`src/rtl/lcd_byte_writer.sv`:
```
// Writes one byte to an HD44780-style LCD per custom instruction: drives the RS/E/DATA
// timing sequence, waits out the controller execution time, then pulses done.
module lcd_byte_writer #(
  parameter int unsigned SETUP_CYC = 2,
  parameter int unsigned PULSE_CYC = 12,
  parameter int unsigned HOLD_CYC  = 1,
  parameter int unsigned EXEC_CYC  = 2000,
  parameter int unsigned CLEAR_CYC = 80000,
  parameter int unsigned CNT_W     = 17
) (
  input  logic        clk,
  input  logic        reset,
  input  logic        clk_en,
  input  logic        start,
  input  logic [31:0] dataa,
  input  logic [31:0] datab,
  output logic [31:0] result,
  output logic        done,
  output logic        lcd_enable,
  output logic        lcd_rs,
  output logic        lcd_rw,
  output logic [7:0]  lcd_data
);

  // A zero cycle count is treated as one cycle, so the load value is max(n,1)-1.
  function automatic logic [CNT_W-1:0] load_val(input int unsigned n);
    return (n == 0) ? '0 : CNT_W'(n - 1);
  endfunction

  localparam logic [CNT_W-1:0] LD_SETUP = load_val(SETUP_CYC);
  localparam logic [CNT_W-1:0] LD_PULSE = load_val(PULSE_CYC);
  localparam logic [CNT_W-1:0] LD_HOLD  = load_val(HOLD_CYC);
  localparam logic [CNT_W-1:0] LD_EXEC  = load_val(EXEC_CYC);
  localparam logic [CNT_W-1:0] LD_CLEAR = load_val(CLEAR_CYC);

  typedef enum logic [2:0] {
    ST_IDLE,
    ST_SETUP,
    ST_PULSE,
    ST_HOLD,
    ST_WAIT,
    ST_DONE
  } state_t;

  state_t             state_q, state_d;
  logic [CNT_W-1:0]   cnt_q, cnt_d;
  logic               long_q, long_d;
  logic [7:0]         data_q, data_d;
  logic               rs_q, rs_d;
  logic               enable_q, enable_d;
  logic               done_q, done_d;
  logic [31:0]        result_q, result_d;

  logic unused_bits;
  assign unused_bits = ^{dataa[31:8], datab[31:1]};

  always_comb begin
    state_d  = state_q;
    cnt_d    = cnt_q;
    long_d   = long_q;
    data_d   = data_q;
    rs_d     = rs_q;
    enable_d = enable_q;
    done_d   = 1'b0;
    result_d = result_q;

    unique case (state_q)
      ST_IDLE: begin
        if (start) begin
          data_d  = dataa[7:0];
          rs_d    = datab[0];
          // Clear Display / Return Home need the long execution wait.
          long_d  = ~datab[0] && (dataa[7:0] inside {8'h01, 8'h02, 8'h03});
          cnt_d   = LD_SETUP;
          state_d = ST_SETUP;
        end
      end
      ST_SETUP: begin
        if (cnt_q == '0) begin
          enable_d = 1'b1;
          cnt_d    = LD_PULSE;
          state_d  = ST_PULSE;
        end else begin
          cnt_d = cnt_q - CNT_W'(1);
        end
      end
      ST_PULSE: begin
        if (cnt_q == '0) begin
          enable_d = 1'b0;
          cnt_d    = LD_HOLD;
          state_d  = ST_HOLD;
        end else begin
          cnt_d = cnt_q - CNT_W'(1);
        end
      end
      ST_HOLD: begin
        if (cnt_q == '0) begin
          cnt_d   = long_q ? LD_CLEAR : LD_EXEC;
          state_d = ST_WAIT;
        end else begin
          cnt_d = cnt_q - CNT_W'(1);
        end
      end
      ST_WAIT: begin
        if (cnt_q == '0) begin
          done_d   = 1'b1;
          result_d = {23'd0, rs_q, data_q};
          state_d  = ST_DONE;
        end else begin
          cnt_d = cnt_q - CNT_W'(1);
        end
      end
      ST_DONE: begin
        state_d = ST_IDLE;
      end
      default: begin
        enable_d = 1'b0;
        state_d  = ST_IDLE;
      end
    endcase
  end

  always_ff @(posedge clk) begin
    if (!reset) begin
      state_q  <= ST_IDLE;
      cnt_q    <= '0;
      long_q   <= 1'b0;
      data_q   <= '0;
      rs_q     <= 1'b0;
      enable_q <= 1'b0;
      done_q   <= 1'b0;
      result_q <= '0;
    end else if (clk_en) begin
      state_q  <= state_d;
      cnt_q    <= cnt_d;
      long_q   <= long_d;
      data_q   <= data_d;
      rs_q     <= rs_d;
      enable_q <= enable_d;
      done_q   <= done_d;
      result_q <= result_d;
    end
  end

  assign result     = result_q;
  assign done       = done_q;
  assign lcd_enable = enable_q;
  assign lcd_rs     = rs_q;
  assign lcd_rw     = 1'b0;
  assign lcd_data   = data_q;

endmodule

```
`config.mk`:
```
export PLATFORM = asap7
export DESIGN_NAME = lcd_byte_writer
export DESIGN_NICKNAME = d
export VERILOG_FILES = /design/src/rtl/lcd_byte_writer.sv
export SDC_FILE = /design/constraint.sdc
export NUM_CORES = 1
export LEC_CHECK = 0
export BUFFER_PORTS_ARGS = -buffer_cell BUFx2_ASAP7_75t_R
export CORE_ASPECT_RATIO = 0.7
export CORE_MARGIN = 0.5
export CORE_UTILIZATION = 25
export CORNER = WC
export CTS_CLUSTER_SIZE = 25
export DETAILED_ROUTE_END_ITERATION = 7
export PLACE_DENSITY = 0.48
export SLEW_MARGIN = 40
export SYNTH_ARGS = -nofsm -noshare
export SYNTH_HDL_FRONTEND = slang
export SYNTH_SLANG_ARGS = --single-unit
export TNS_END_PERCENT = 5
```
`constraint.sdc`:
```
# times in ps, capacitances in fF
create_clock -name clk -period 535 [get_ports clk]
set_input_delay 107 -clock clk [delete_from_list [all_inputs] [get_ports clk]]
set_output_delay 107 -clock clk [all_outputs]
set_load 0.5 [all_outputs]
```
==> metrics list, run 1 <==
- For the final database, setup skew stands at 5.728 ps.
* CP required: 617 ps
- Outcome: finished, final reports clean
* Final core utilization: 27.35%
- Die area: 186.0 sq um
- For the pin with the worst max-slew slack, the measured transition is 180.0 ps.
* NetSw: 81.12 uW
- Global routing used 5.106% of the available tracks.
- WL M3: 300 um
* Share of the clock period used by the worst path after layout: 92.58%
* Post-route antenna net violation count: 0
- After detailed routing, the number of vias per cell comes to slightly below 7.
* Worst slew margin: 43.74%
- The routed design could run at a clock period as short as 495.3 ps.
- Routability-driven placement finished with a final weighted congestion of 0.5316.
* # Post-CTS Setup Buffers: 0
- At the worst endpoint, the arrival time is 577 ps.
* Slack of the critical path: 39.71 ps
- TritonCTS built the clock tree.
- The tightest min-delay check is of the input port to register type.
* Post-CTS resize count: 0
- Clock-pin slew was measured on the worst setup and hold paths at just over 40 ps.
- Worst hold path depth: 2
* Maximum frequency from static timing analysis: 2019 MHz
* Fraction of power spent switching nets: approximately a third
- For the final routed database, the setup TNS stands at 0 ps.
* Starting density of the core: 25.86%
* Start point of the worst min-delay path: dataa[6]
* Largest area contributor in the synthesized netlist: DFFHQNx1_ASAP7_75t_R
- The cell count after synthesis came out at approximately 340.
- The final number of max-transition violations was 0.
- OpenSTA, run right after detailed placement, puts the worst setup slack at 50.00 ps.
* DRC errors left: 0
- In this run, post-CTS hold repair placed 0 buffers.
- Cell Count Post-Placement: 417
- Kind of capture point of the worst setup path: register
- Clock network latency to the later pin of the worst-skew pair: 84 ps
- Proportion of synthesized chip area in sequential cells: 30.01%
- Boundary Pins: between 100 and 150
* Cell types occupying the most area after synthesis: DFFHQNx1_ASAP7_75t_R 30%, OA211x2_ASAP7_75t_R 8.5%, BUFx2_ASAP7_75t_R 8.2%
- Layout cell share with drive strength beyond 1: 39.83%
- Summed over all layers, the global routing overflow is 0.
- Growth of design area from synthesis to finish: 5.745%
- After filler insertion, the fill cell instance count of the layout stands at 747.
* VDD IR max: 1.377 mV
* Classification of the worst setup path: register to register
- Number of input and output port buffers inserted: 32
- Leak: 517.8 nW
- The worst register-to-register path ends at cnt_q[8]$_SDFFE_PN0P_.
- The startpoint identified for the worst register-to-register timing path is cnt_q[7]$_SDFFE_PN0P_.
- Vias in the first global route: 2594
* Power Dens Cells: 5616 nW/um^2
* Die extent in x: 16.09 um
* Instance area after placement: 41.00 sq um
- Among all flip-flop cells after synthesis, the most frequent one is DFFHQNx1_ASAP7_75t_R.
* Relative contribution of combinational cells to total power: 39.9%
- Entering global routing, the biggest net connects 23 pins.
- After detailed routing, the M4 layer carries 73 um of wire.
- The final layout contains routed wiring with a total length of around 800 um.
- Final HPWL DP: around 590 um
- The floorplan step defined a core boundary enclosing 154.0 sq um.
- Across the run, the number of max-cap violations was 0.
* Cell area after synthesis: 39.83 sq um
* Number of levels the H-tree was split into: 2
- Pint: ~150 uW
- Maximum root-to-sink buffer count: 2
- The path with the worst hold slack has its endpoint at lcd_data[6]$_SDFFE_PN0P_.
- Cell Rows: 38
* Final hold viol count: 0
* Vert. Die Dim: 11.56 um
- In the final design database the tool counted 416 nets.
* Drt first-iter violations: 57
- Via count: about 3000
* R2r worst-path depth: 6
- After routing the design area is 42.12 sq um.
- For this block, wires on M2 add up to 377 um.
- TritonCTS sink count: just over 40
- R2R Setup Slk: 40 ps
- Final std cells w/o fill: 425
- Mean Syn Cell Area: 0.1182 sq um
* Count of unique library cells instantiated by Yosys: 42
- Relative contribution of the clock network to total power: 23.7%
- The synthesized design devotes to its leading area cell type 30.01% of total area.
* Final-report setup violation count: 0
- Post-DR wirelength/cell: 1.847 um
- Setup repair after global routing missed its margin: no
* CTS buffer count: 5
- The number of antenna diodes in the final layout is 0.
- The first global-routing pass estimated 1223 um of wire.
- The worst setup path is launched from a register.
- For this run, the number of Yosys warnings is 1.
- Final Total Pwr: ~240 uW
- For this run, asynchronously set or reset flops after synthesis account for 0%.
- Across all hold checks on the routed design, the worst slack comes to around 69 ps.
- The root buffer cell chosen for the clock tree is BUFx4_ASAP7_75t_R.
- The pre-antenna-repair detailed-routing pass consisted of 4 iterations.
- Per report_power, the sequential group accounts for between 30% and 40% of the total.
- Flop and latch count out of synthesis: 41
- Of all nets on the critical path, the largest fanout is 11.
## synth_stat cells, types with 2 or more instances
cell and count:
OA21x2_ASAP7_75t_R 21, OR5x1_ASAP7_75t_R 2, AND5x1_ASAP7_75t_R 3, OR3x1_ASAP7_75t_R 2, NOR2x1_ASAP7_75t_R 8, AO221x1_ASAP7_75t_R 4
NAND3x1_ASAP7_75t_R 3, AO21x1_ASAP7_75t_R 9, BUFx3_ASAP7_75t_R 16, OR2x2_ASAP7_75t_R 6, NAND2x1_ASAP7_75t_R 30, INVx1_ASAP7_75t_R 43
AND4x1_ASAP7_75t_R 9, OA211x2_ASAP7_75t_R 29, AOI21x1_ASAP7_75t_R 4, OAI21x1_ASAP7_75t_R 3, BUFx2_ASAP7_75t_R 45, OR4x1_ASAP7_75t_R 9
AO32x1_ASAP7_75t_R 4, AOI211x1_ASAP7_75t_R 3, DFFHQNx1_ASAP7_75t_R 41, OA221x2_ASAP7_75t_R 2, AND2x2_ASAP7_75t_R 14, BUFx6f_ASAP7_75t_R 4
AND3x1_ASAP7_75t_R 6
## metal layers
metal / vias to the layer above / track usage [%] / share of wire, %
M6: 0 / 0 / 0
M7: - / 0 / 0
M2: 1561 / 14.07 / 48
M5: 0 / 1.864 / 4.2
M4: 51 / 1.821 / 9.3
M1: 1116 / - / -
M3: 198 / 7.619 / 38
## how the worst max path moves through the flow
stage | from | end | slack (ps) | cells past startpoint
after floorplan | cnt_q[6]$_SDFFE_PN0P_ | cnt_q[12]$_SDFFE_PN0P_ | 82 | 7
after global placement | cnt_q[7]$_SDFFE_PN0P_ | cnt_q[8]$_SDFFE_PN0P_ | 49 | 6
after detailed placement | cnt_q[5]$_SDFFE_PN0P_ | cnt_q[8]$_SDFFE_PN0P_ | 50 | 6
after CTS | cnt_q[7]$_SDFFE_PN0P_ | cnt_q[8]$_SDFFE_PN0P_ | 42 | 6
after global routing | cnt_q[7]$_SDFFE_PN0P_ | cnt_q[10]$_SDFFE_PN0P_ | 30 | 6
final | cnt_q[7]$_SDFFE_PN0P_ | cnt_q[8]$_SDFFE_PN0P_ | 40 | 6
## layout by cell type, fill, tap and decap left out, drive strengths merged, types with 2 or more instances in the layout
cell / count
OR3: 2
AO32: 4
AOI21: 4
OA211: 29
OA21: 21
AO21: 9
OR2: 6
NOR2: 8
AND3: 8
OR4: 9
OA221: 2
NAND2: 30
AOI211: 3
AND2: 14
AO221: 5
AND5: 4
OR5: 2
BUF: 54
DFFHQN: 41
OAI21: 3
NAND3: 3
AND4: 9
INV: 45
TIELO: 24
## registers in the layout, indices dropped and copies added (netlist names)
name	cells
lcd_data	8
lcd_rs	1
long_q	1
cnt_q	17
done	1
lcd_enable	1
state_q	3
result	9
## critical path: stages (launching register included)
cell                  delay (ps)
DFFHQNx1_ASAP7_75t_R         103
AND5x2_ASAP7_75t_R            93
AND3x4_ASAP7_75t_R            70
AOI211x1_ASAP7_75t_R          73
BUFx6f_ASAP7_75t_R            57
OA21x2_ASAP7_75t_R            38
OA211x2_ASAP7_75t_R           54
## power groups by stage
stage	sequential (mW)	combinational [mW]	clock [mW]
finish	0.0862	0.0943	0.0560
global route	0.0866	0.0988	0.0589
CTS	0.0862	0.0938	0.0570
detailed placement	0.0892	0.0935	0
global placement	0.0893	0.0932	0
floorplan	0.0889	0.0909	0
## kinds of logic after synthesis
| group | count (synthesis) | synth area share, % |
|---|---|---|
| xor+xnor | 1 | 0.4026 |
| compound gates | 87 | 26.57 |
| other cells | 1 | 0.1098 |
| fa+ha+maj | 1 | 0.3294 |
| buf+inv | 110 | 18.89 |
| flops | 41 | 30.01 |
| simple gates | 96 | 23.68 |
## layout make-up
| class | instances | area, sq um | area share, % |
|---|---|---|---|
| clock buffer | 6 | 0.9477 | 2.250 |
| tap | 76 | 2.216 | 5.261 |
| tie | 24 | 1.050 | 2.492 |
| inverter | 43 | 1.881 | 4.465 |
| multi-input combinational | 185 | 20.31 | 48.22 |
| timing repair buffer | 48 | 3.587 | 8.515 |
| sequential | 41 | 11.96 | 28.38 |
| clock inverter | 2 | 0.1750 | 0.4154 |
(Power assumes the default switching activity.)
==> inputs of run 2 (changes only) <==
CORE_ASPECT_RATIO = not set   (was 0.7)
PLACE_DENSITY = not set   (was 0.48)
clock period = 423 ps   (was 535 ps; I/O delays follow)
==> metrics list, run 2 (synthesis results as in run 1) <==
- Leaving out fill and tap cells, the most frequent cell in the layout is BUFx2_ASAP7_75t_R.
* Leak: between 500 and 600 nW
* Clk_skew: 5.640 ps
- Most flops, register: cnt_q
* Critical Path Fanout Max: 6
- Launch point of the worst path: cnt_q[3]$_SDFFE_PN0P_
* Worst setup timing slack at the placement stage: 9.725 ps
- The core region is 156.3 sq um.
* Cell Rows: between 40 and 50
* Critical Path Start Type: register
- R2R Setup Slk: 6 ps
* Final-report setup violation count: 0
* Global-route wire length before repair: 1202 um
* Max-capacitance violation count: 0
- On the worst path, the slowest cell contributes a delay of 95 ps.
- Die area: 185.6 sq um
- The worst path needs approximately 420 ps of the cycle, external delays included.
- The routed design has between 700 and 800 um of wire.
- The number of failing hold endpoints at the final stage is 0.
- STA classifies the critical path endpoint as a register.
- Transition time of the tightest slew-check pin: 177.6 ps
- Maximum frequency from static timing analysis: 2399 MHz
- Bufs and invs on worst path: 1
* Cell family with most CP delay: simple AND/OR/NAND/NOR gates
- Counting instances, the worst hold path has a depth of 2.
* Setup repair after global routing missed its margin: no
* Drt first-iter violations: 56
- The first TritonRoute pass finished after 4 iterations.
- The library cells used most frequently in the layout, excluding fill and tap cells, are 61 x BUFx2_ASAP7_75t_R, 43 x INVx1_ASAP7_75t_R, 41 x DFFHQNx1_ASAP7_75t_R, 30 x NAND2x1_ASAP7_75t_R, 29 x OA211x2_ASAP7_75t_R.
- Global placer's final weighted congestion: about 0.6
- Post-route antenna net violation count: 0
- After detailed routing, the number of remaining DRC violations is 0.
* GRT overflow: 0
- Arrival time at the worst endpoint: 479 ps
- Via-to-Cell Ratio: 6.428
- The floorplan step set the die height to 13.62 um.
- On the final layout, the worst hold slack is 47.99 ps.
- CP Capture Point: cnt_q[14]$_SDFFE_PN0P_
* Layout cell share with drive strength beyond 1: 43.17%
* Total number of cells along the worst setup path: 5
- Worst slew margin: 44.51%
- In this run the deepest clock path goes through 2 buffers.
- Pin count of the biggest net entering global routing: 27
- After detailed routing, no signal wire sits above M5.
* R2r worst-path depth: 5
* TritonCTS sink count: 41
* N_diodes: 0
- The via count of the first global-routing pass is roughly 2600.
* Max FFs per register: 17
- After clock tree synthesis, the flow added hold-fix buffers numbering 0.
* Root buffer cell: BUFx4_ASAP7_75t_R
- After layout, the worst path uses 98.54% of the clock period.
- Setup slack closes at 6.188 ps.
- IR analysis of the VDD net gives a maximum drop of 2.435 mV.
* Worst Hold Class: input port to register
- Clock latency on the worst-skew pair, taken at its later pin, is 83 ps.
- TritonCTS built the clock tree.
- M2 wire length: 320 um
* CTS buffer count: 5
* RR Startpoint: cnt_q[3]$_SDFFE_PN0P_
* Final HPWL DP: around 600 um
- CP required: 485 ps
* Number of levels the H-tree was split into: 2
- After clock tree synthesis, the clock-pin slew on the worst setup and hold paths is 41 ps.
- between 100 and 150 I/O pins were placed.
- CP max-delay cell: DFFHQNx1_ASAP7_75t_R
- All-Layer GR Usage: 5.057%
* Number of pins exceeding their max-slew limit in the final report: 0
- Power Dens Cells: 7576 nW/um^2
- In this run the tool buffered the top-level ports with 32 buffer cells.
- Growth of design area from synthesis to finish: 12.37%
* Capturing point of the worst reg2reg path: cnt_q[14]$_SDFFE_PN0P_
* Outcome: finished, final reports clean
- By startpoint and endpoint, the worst setup path is classified as register to register.
- Total power for the finished layout comes to 339.1 uW.
- Starting density of the core: 25.49%
* Die extent in x: 13.62 um
- Summed over all nets, wire length on M3 after detailed routing comes to 359 um.
- The final route contains 2944 vias.
* Post-DR wirelength/cell: 1.681 um
* Critical path cell sequence: AND5x2 > BUFx2 > AND4x2 > AND5x1 > AO22x1
* Routed length on M4: 50 um
- # nets final: 433
-- run 2: cell count changes in the layout (fill, tap and decap cells not counted), sizes merged --
cell	before	now
BUF	54	73
INV	45	43
-- run 2: through the flow --
step / instance area (sq um) / util (%) / setup TNS, ps / std cells
floorplan: 40.87 / - / -274.9 / 360
global placement: 42.84 / 27.41 / 0 / 449
detailed placement: 42.84 / 27.41 / 0 / 449
CTS: 44.66 / 28.58 / 0 / 457
global route: 44.76 / 28.64 / 0 / 458
finish: 44.76 / 28.64 / 0 / 458
-- run 2: worst min path at each step --
stage                                  from                  endpoint  slack [ps]
after floorplan           done$_SDFFE_PN0P_         done$_SDFFE_PN0P_          98
after global placement    done$_SDFFE_PN0P_         done$_SDFFE_PN0P_         101
after detailed placement  done$_SDFFE_PN0P_         done$_SDFFE_PN0P_         103
after CTS                          dataa[5]  lcd_data[5]$_SDFFE_PN0P_          46
after global routing               dataa[5]  lcd_data[5]$_SDFFE_PN0P_          43
final                              dataa[5]  lcd_data[5]$_SDFFE_PN0P_          48
-- run 2: layer usage --
| layer | up-vias | track usage [%] |
|---|---|---|
| M1 | 1150 | - |
| M2 | 1566 | 12.02 |
| M3 | 173 | 9.507 |
| M4 | 55 | 1.183 |
| M5 | 0 | 1.963 |
| M6 | 0 | 0 |
| M7 | - | 0 |
-- run 2: timing repair --
| action | CTS | global route |
|---|---|---|
| endpoints found under the setup margin | 0 | 1 |
| gates resized for setup | 0 | 2 |
| setup buffers | 0 | 1 |
-- run 2: report_power, final --
part / switching (mW) / leakage, nW / internal, mW / total, mW
registers: 0.00493 / 108 / 0.102 / 0.107
clock network: 0.0335 / 38.0 / 0.0723 / 0.106
logic: 0.0646 / 422 / 0.0610 / 0.126
-- run 2: final cells by class --
class / instances / area [sq um]
Inverter: 43 / 1.881
Tie cell: 24 / 1.050
Tap cell: 92 / 2.683
Sequential cell: 41 / 11.96
Fill cell: 741 / 111.5
Clock buffer: 8 / 1.823
Timing Repair Buffer: 65 / 5.030
Multi-Input combinational cell: 185 / 20.34
==> inputs of run 3 (changes only) <==
CORE_UTILIZATION = 47   (was 25)
PLACE_DENSITY = 0.79   (was not set)
==> metrics list, run 3 (synthesis results as in run 1) <==
* Outcome: finished, final reports clean
- Setup repair after global routing missed its margin: yes
- Share of the clock period used by the worst path after layout: 98.58%
- Global routing consumed, on the M3 layer, between 15 and 20% of the routing resources.
- Across the VDD grid, the largest voltage drop is 1.753 mV.
- R2r worst-path depth: 6
* Multi-input logic area: between 20 and 25 sq um
- For this design the static power due to leakage is 555.6 nW.
- The area growth from synthesis to layout is 9.991%.
- Instance area after placement: ~43 sq um
* Vias in the first global route: between 2000 and 3000
* M2 wire length: 279 um
- At the end of the flow, the number of nets in the layout was roughly 450.
- Post-route antenna net violation count: 0
- Hold_buf cts: 0
- Most flops, register: cnt_q
- The wire-length estimate of the detail-placed layout is 560.9 um.
- GRT overflow: 0
- The register with the most flip-flops in the layout has 17 of them.
- Fill count: approximately 430
* DRC errors left: 0
- All-Layer GR Usage: 8.874%
* Endpoint of the worst hold path: lcd_data[3]$_SDFFE_PN0P_
* Clock-pin transition on the worst setup and hold timing paths: 63 ps
- Delay of the slowest critical-path stage: 96 ps
- The first detailed-routing pass took 3 iterations.
- STA classifies the critical path startpoint as a register.
- The die is between 10 and 15 um tall.
* Final-report setup violation count: 0
- Root buffer cell: BUFx2_ASAP7_75t_R
- Global placer's final weighted congestion: 0.5624
- The worst register-to-register path begins at cnt_q[6]$_SDFFE_PN0P_.
- Boundary Pins: between 100 and 150
* N_diodes: 0
- TritonCTS sink count: 41
- WL M3: ~360 um
- The global routing stage identified its most utilized layer as M2.
- Clk_skew: 9.261 ps
* M2 GRT Util: about a fifth
- Number of levels the H-tree was split into: 2
- At the pin with the least slew margin, the transition time is 172.4 ps.
* Drt first-iter violations: 110
- Worst Hold Class: input port to register
* Global-route wire length before repair: 1193 um
- Final core utilization: between 50% and 60%
- Floorplan Core Area: 81.31 sq um
- Wire segments on M4 add up to just under 70 um in the final route.
- The number of failing hold endpoints at the final stage is 0.
- Worst slew margin: between 40% and 50%
- Dividing the detail-routed via count by the number of cells gives 6.670.
- No sink is reached through more buffers than the 2 on the longest clock path.
- Critical path cell sequence: AND5x2 > AND3x4 > BUFx3 > AO32x1 > OR2x2 > OA211x2
- Final std cells w/o fill: between 400 and 500
* Cell Rows: 33
- STA classifies the critical path endpoint as a register.
- Number of input and output port buffers inserted: 32
- The number of buffers and inverters on the critical path is 1.
- Of the cells placed in the final design, the portion with a size suffix greater than 1 is between 40% and 50%.
- Pin count of the biggest net entering global routing: 21
- The final layout contains routed wiring with a total length of 732 um.
* Arrival time at the worst endpoint: 479 ps
- Most common cell after layout, fill and taps aside: BUFx2_ASAP7_75t_R
* R2R Setup Slk: between 6 and 7 ps
* GRT M4 Usage: 2.568%
- For the worst setup path, the data required time is 485 ps.
- Die area: approximately 100 sq um
* Post-route cell area: 43.81 sq um
- For this configuration, the core starts out at a cell density of a little under 50%.
- The endpoint identified for the worst register-to-register timing path is cnt_q[5]$_SDFFE_PN0P_.
- For this design the ratio of total power to cell area is 6582 nW/um^2.
- Critical Path Fanout Max: 6
- Cell family with most CP delay: simple AND/OR/NAND/NOR gates
* Die extent in x: 10.21 um
- After detailed routing, the average wire length per cell comes to 1.645 um.
- The startpoint identified for the worst hold timing path is dataa[3].
- Counting the buffers created by CTS gives 5.
- Via count: just under 3000
- Sequential cell area: 11.96 sq um
- The final number of max-transition violations was 0.
* Shortest period the worst path allows: about 420 ps
- The number of placed instances, taps included, is around 430.
- CP max-delay cell: DFFHQNx1_ASAP7_75t_R
- TritonCTS clock tree: done
- Classification of the worst setup path: register to register
- Clock network latency to the later pin of the worst-skew pair: 83 ps
- Max-capacitance violation count: 0
- Highest-count cells in the layout ignoring fill and taps: 74 x BUFx2_ASAP7_75t_R, 43 x INVx1_ASAP7_75t_R, 41 x DFFHQNx1_ASAP7_75t_R, 30 x NAND2x1_ASAP7_75t_R, 29 x OA211x2_ASAP7_75t_R
- Worst hold path depth: 2
* Maximum frequency from static timing analysis: approximately 2400 MHz
* Final Total Pwr: around 290 uW
## run 3: metal layers
metal  share of wire (%)  vias up
M7                     0        -
M6                     0        0
M5                   4.0        0
M4                   9.3       55
M3                    48      178
M2                    38     1559
M1                     -     1176
## run 3: what timing repair did
action | CTS | global route
setup endpoints to repair | 15 | 20
gates cloned | 0 | 0
gates resized for setup | 2 | 7
setup buffers | 5 | 1
pin swaps | 1 | 5
## run 3: metrics by stage
step	setup slack (ps)	hold slack (ps)	TNS [ps]
floorplan	-25.55	97.79	-274.9
global placement	-5.464	100.7	-16.82
detailed placement	-7.733	102.8	-27.39
CTS	0.2890	39.06	0
global route	-2.313	35.47	-6.390
finish	6.027	41.47	0
## run 3: layout make-up
type / count / share of cell area [%]
multi-input combinational: 185 / 46.39
clock buffer: 6 / 0.9983
timing repair buffer: 78 / 13.84
tie: 24 / 2.396
tap: 66 / 4.393
inverter: 43 / 4.293
sequential: 41 / 27.29
clock inverter: 2 / 0.3993
## run 3: worst max path at each step
| stage | depth (start not counted) | to | from | slack (ps) |
|---|---|---|---|---|
| after floorplan | 8 | cnt_q[5]$_SDFFE_PN0P_ | cnt_q[0]$_SDFFE_PN0P_ | -26 |
| after CTS | 5 | cnt_q[14]$_SDFFE_PN0P_ | cnt_q[3]$_SDFFE_PN0P_ | 0.3 |
| after global routing | 6 | cnt_q[4]$_SDFFE_PN0P_ | cnt_q[5]$_SDFFE_PN0P_ | -2 |
| after global placement | 6 | cnt_q[8]$_SDFFE_PN0P_ | cnt_q[3]$_SDFFE_PN0P_ | -5 |
| final | 6 | cnt_q[5]$_SDFFE_PN0P_ | cnt_q[6]$_SDFFE_PN0P_ | 6 |
| after detailed placement | 6 | cnt_q[5]$_SDFFE_PN0P_ | cnt_q[3]$_SDFFE_PN0P_ | -8 |
## run 3: power by group
part / internal, mW / total, mW / leakage, nW / switching (mW)
sequential: 0.102 / 0.107 / 108 / 0.00471
combinational: 0.0692 / 0.137 / 440 / 0.0672
clock: 0.0135 / 0.0445 / 8.49 / 0.0310
total: 0.185 / 0.288 / 556 / 0.103
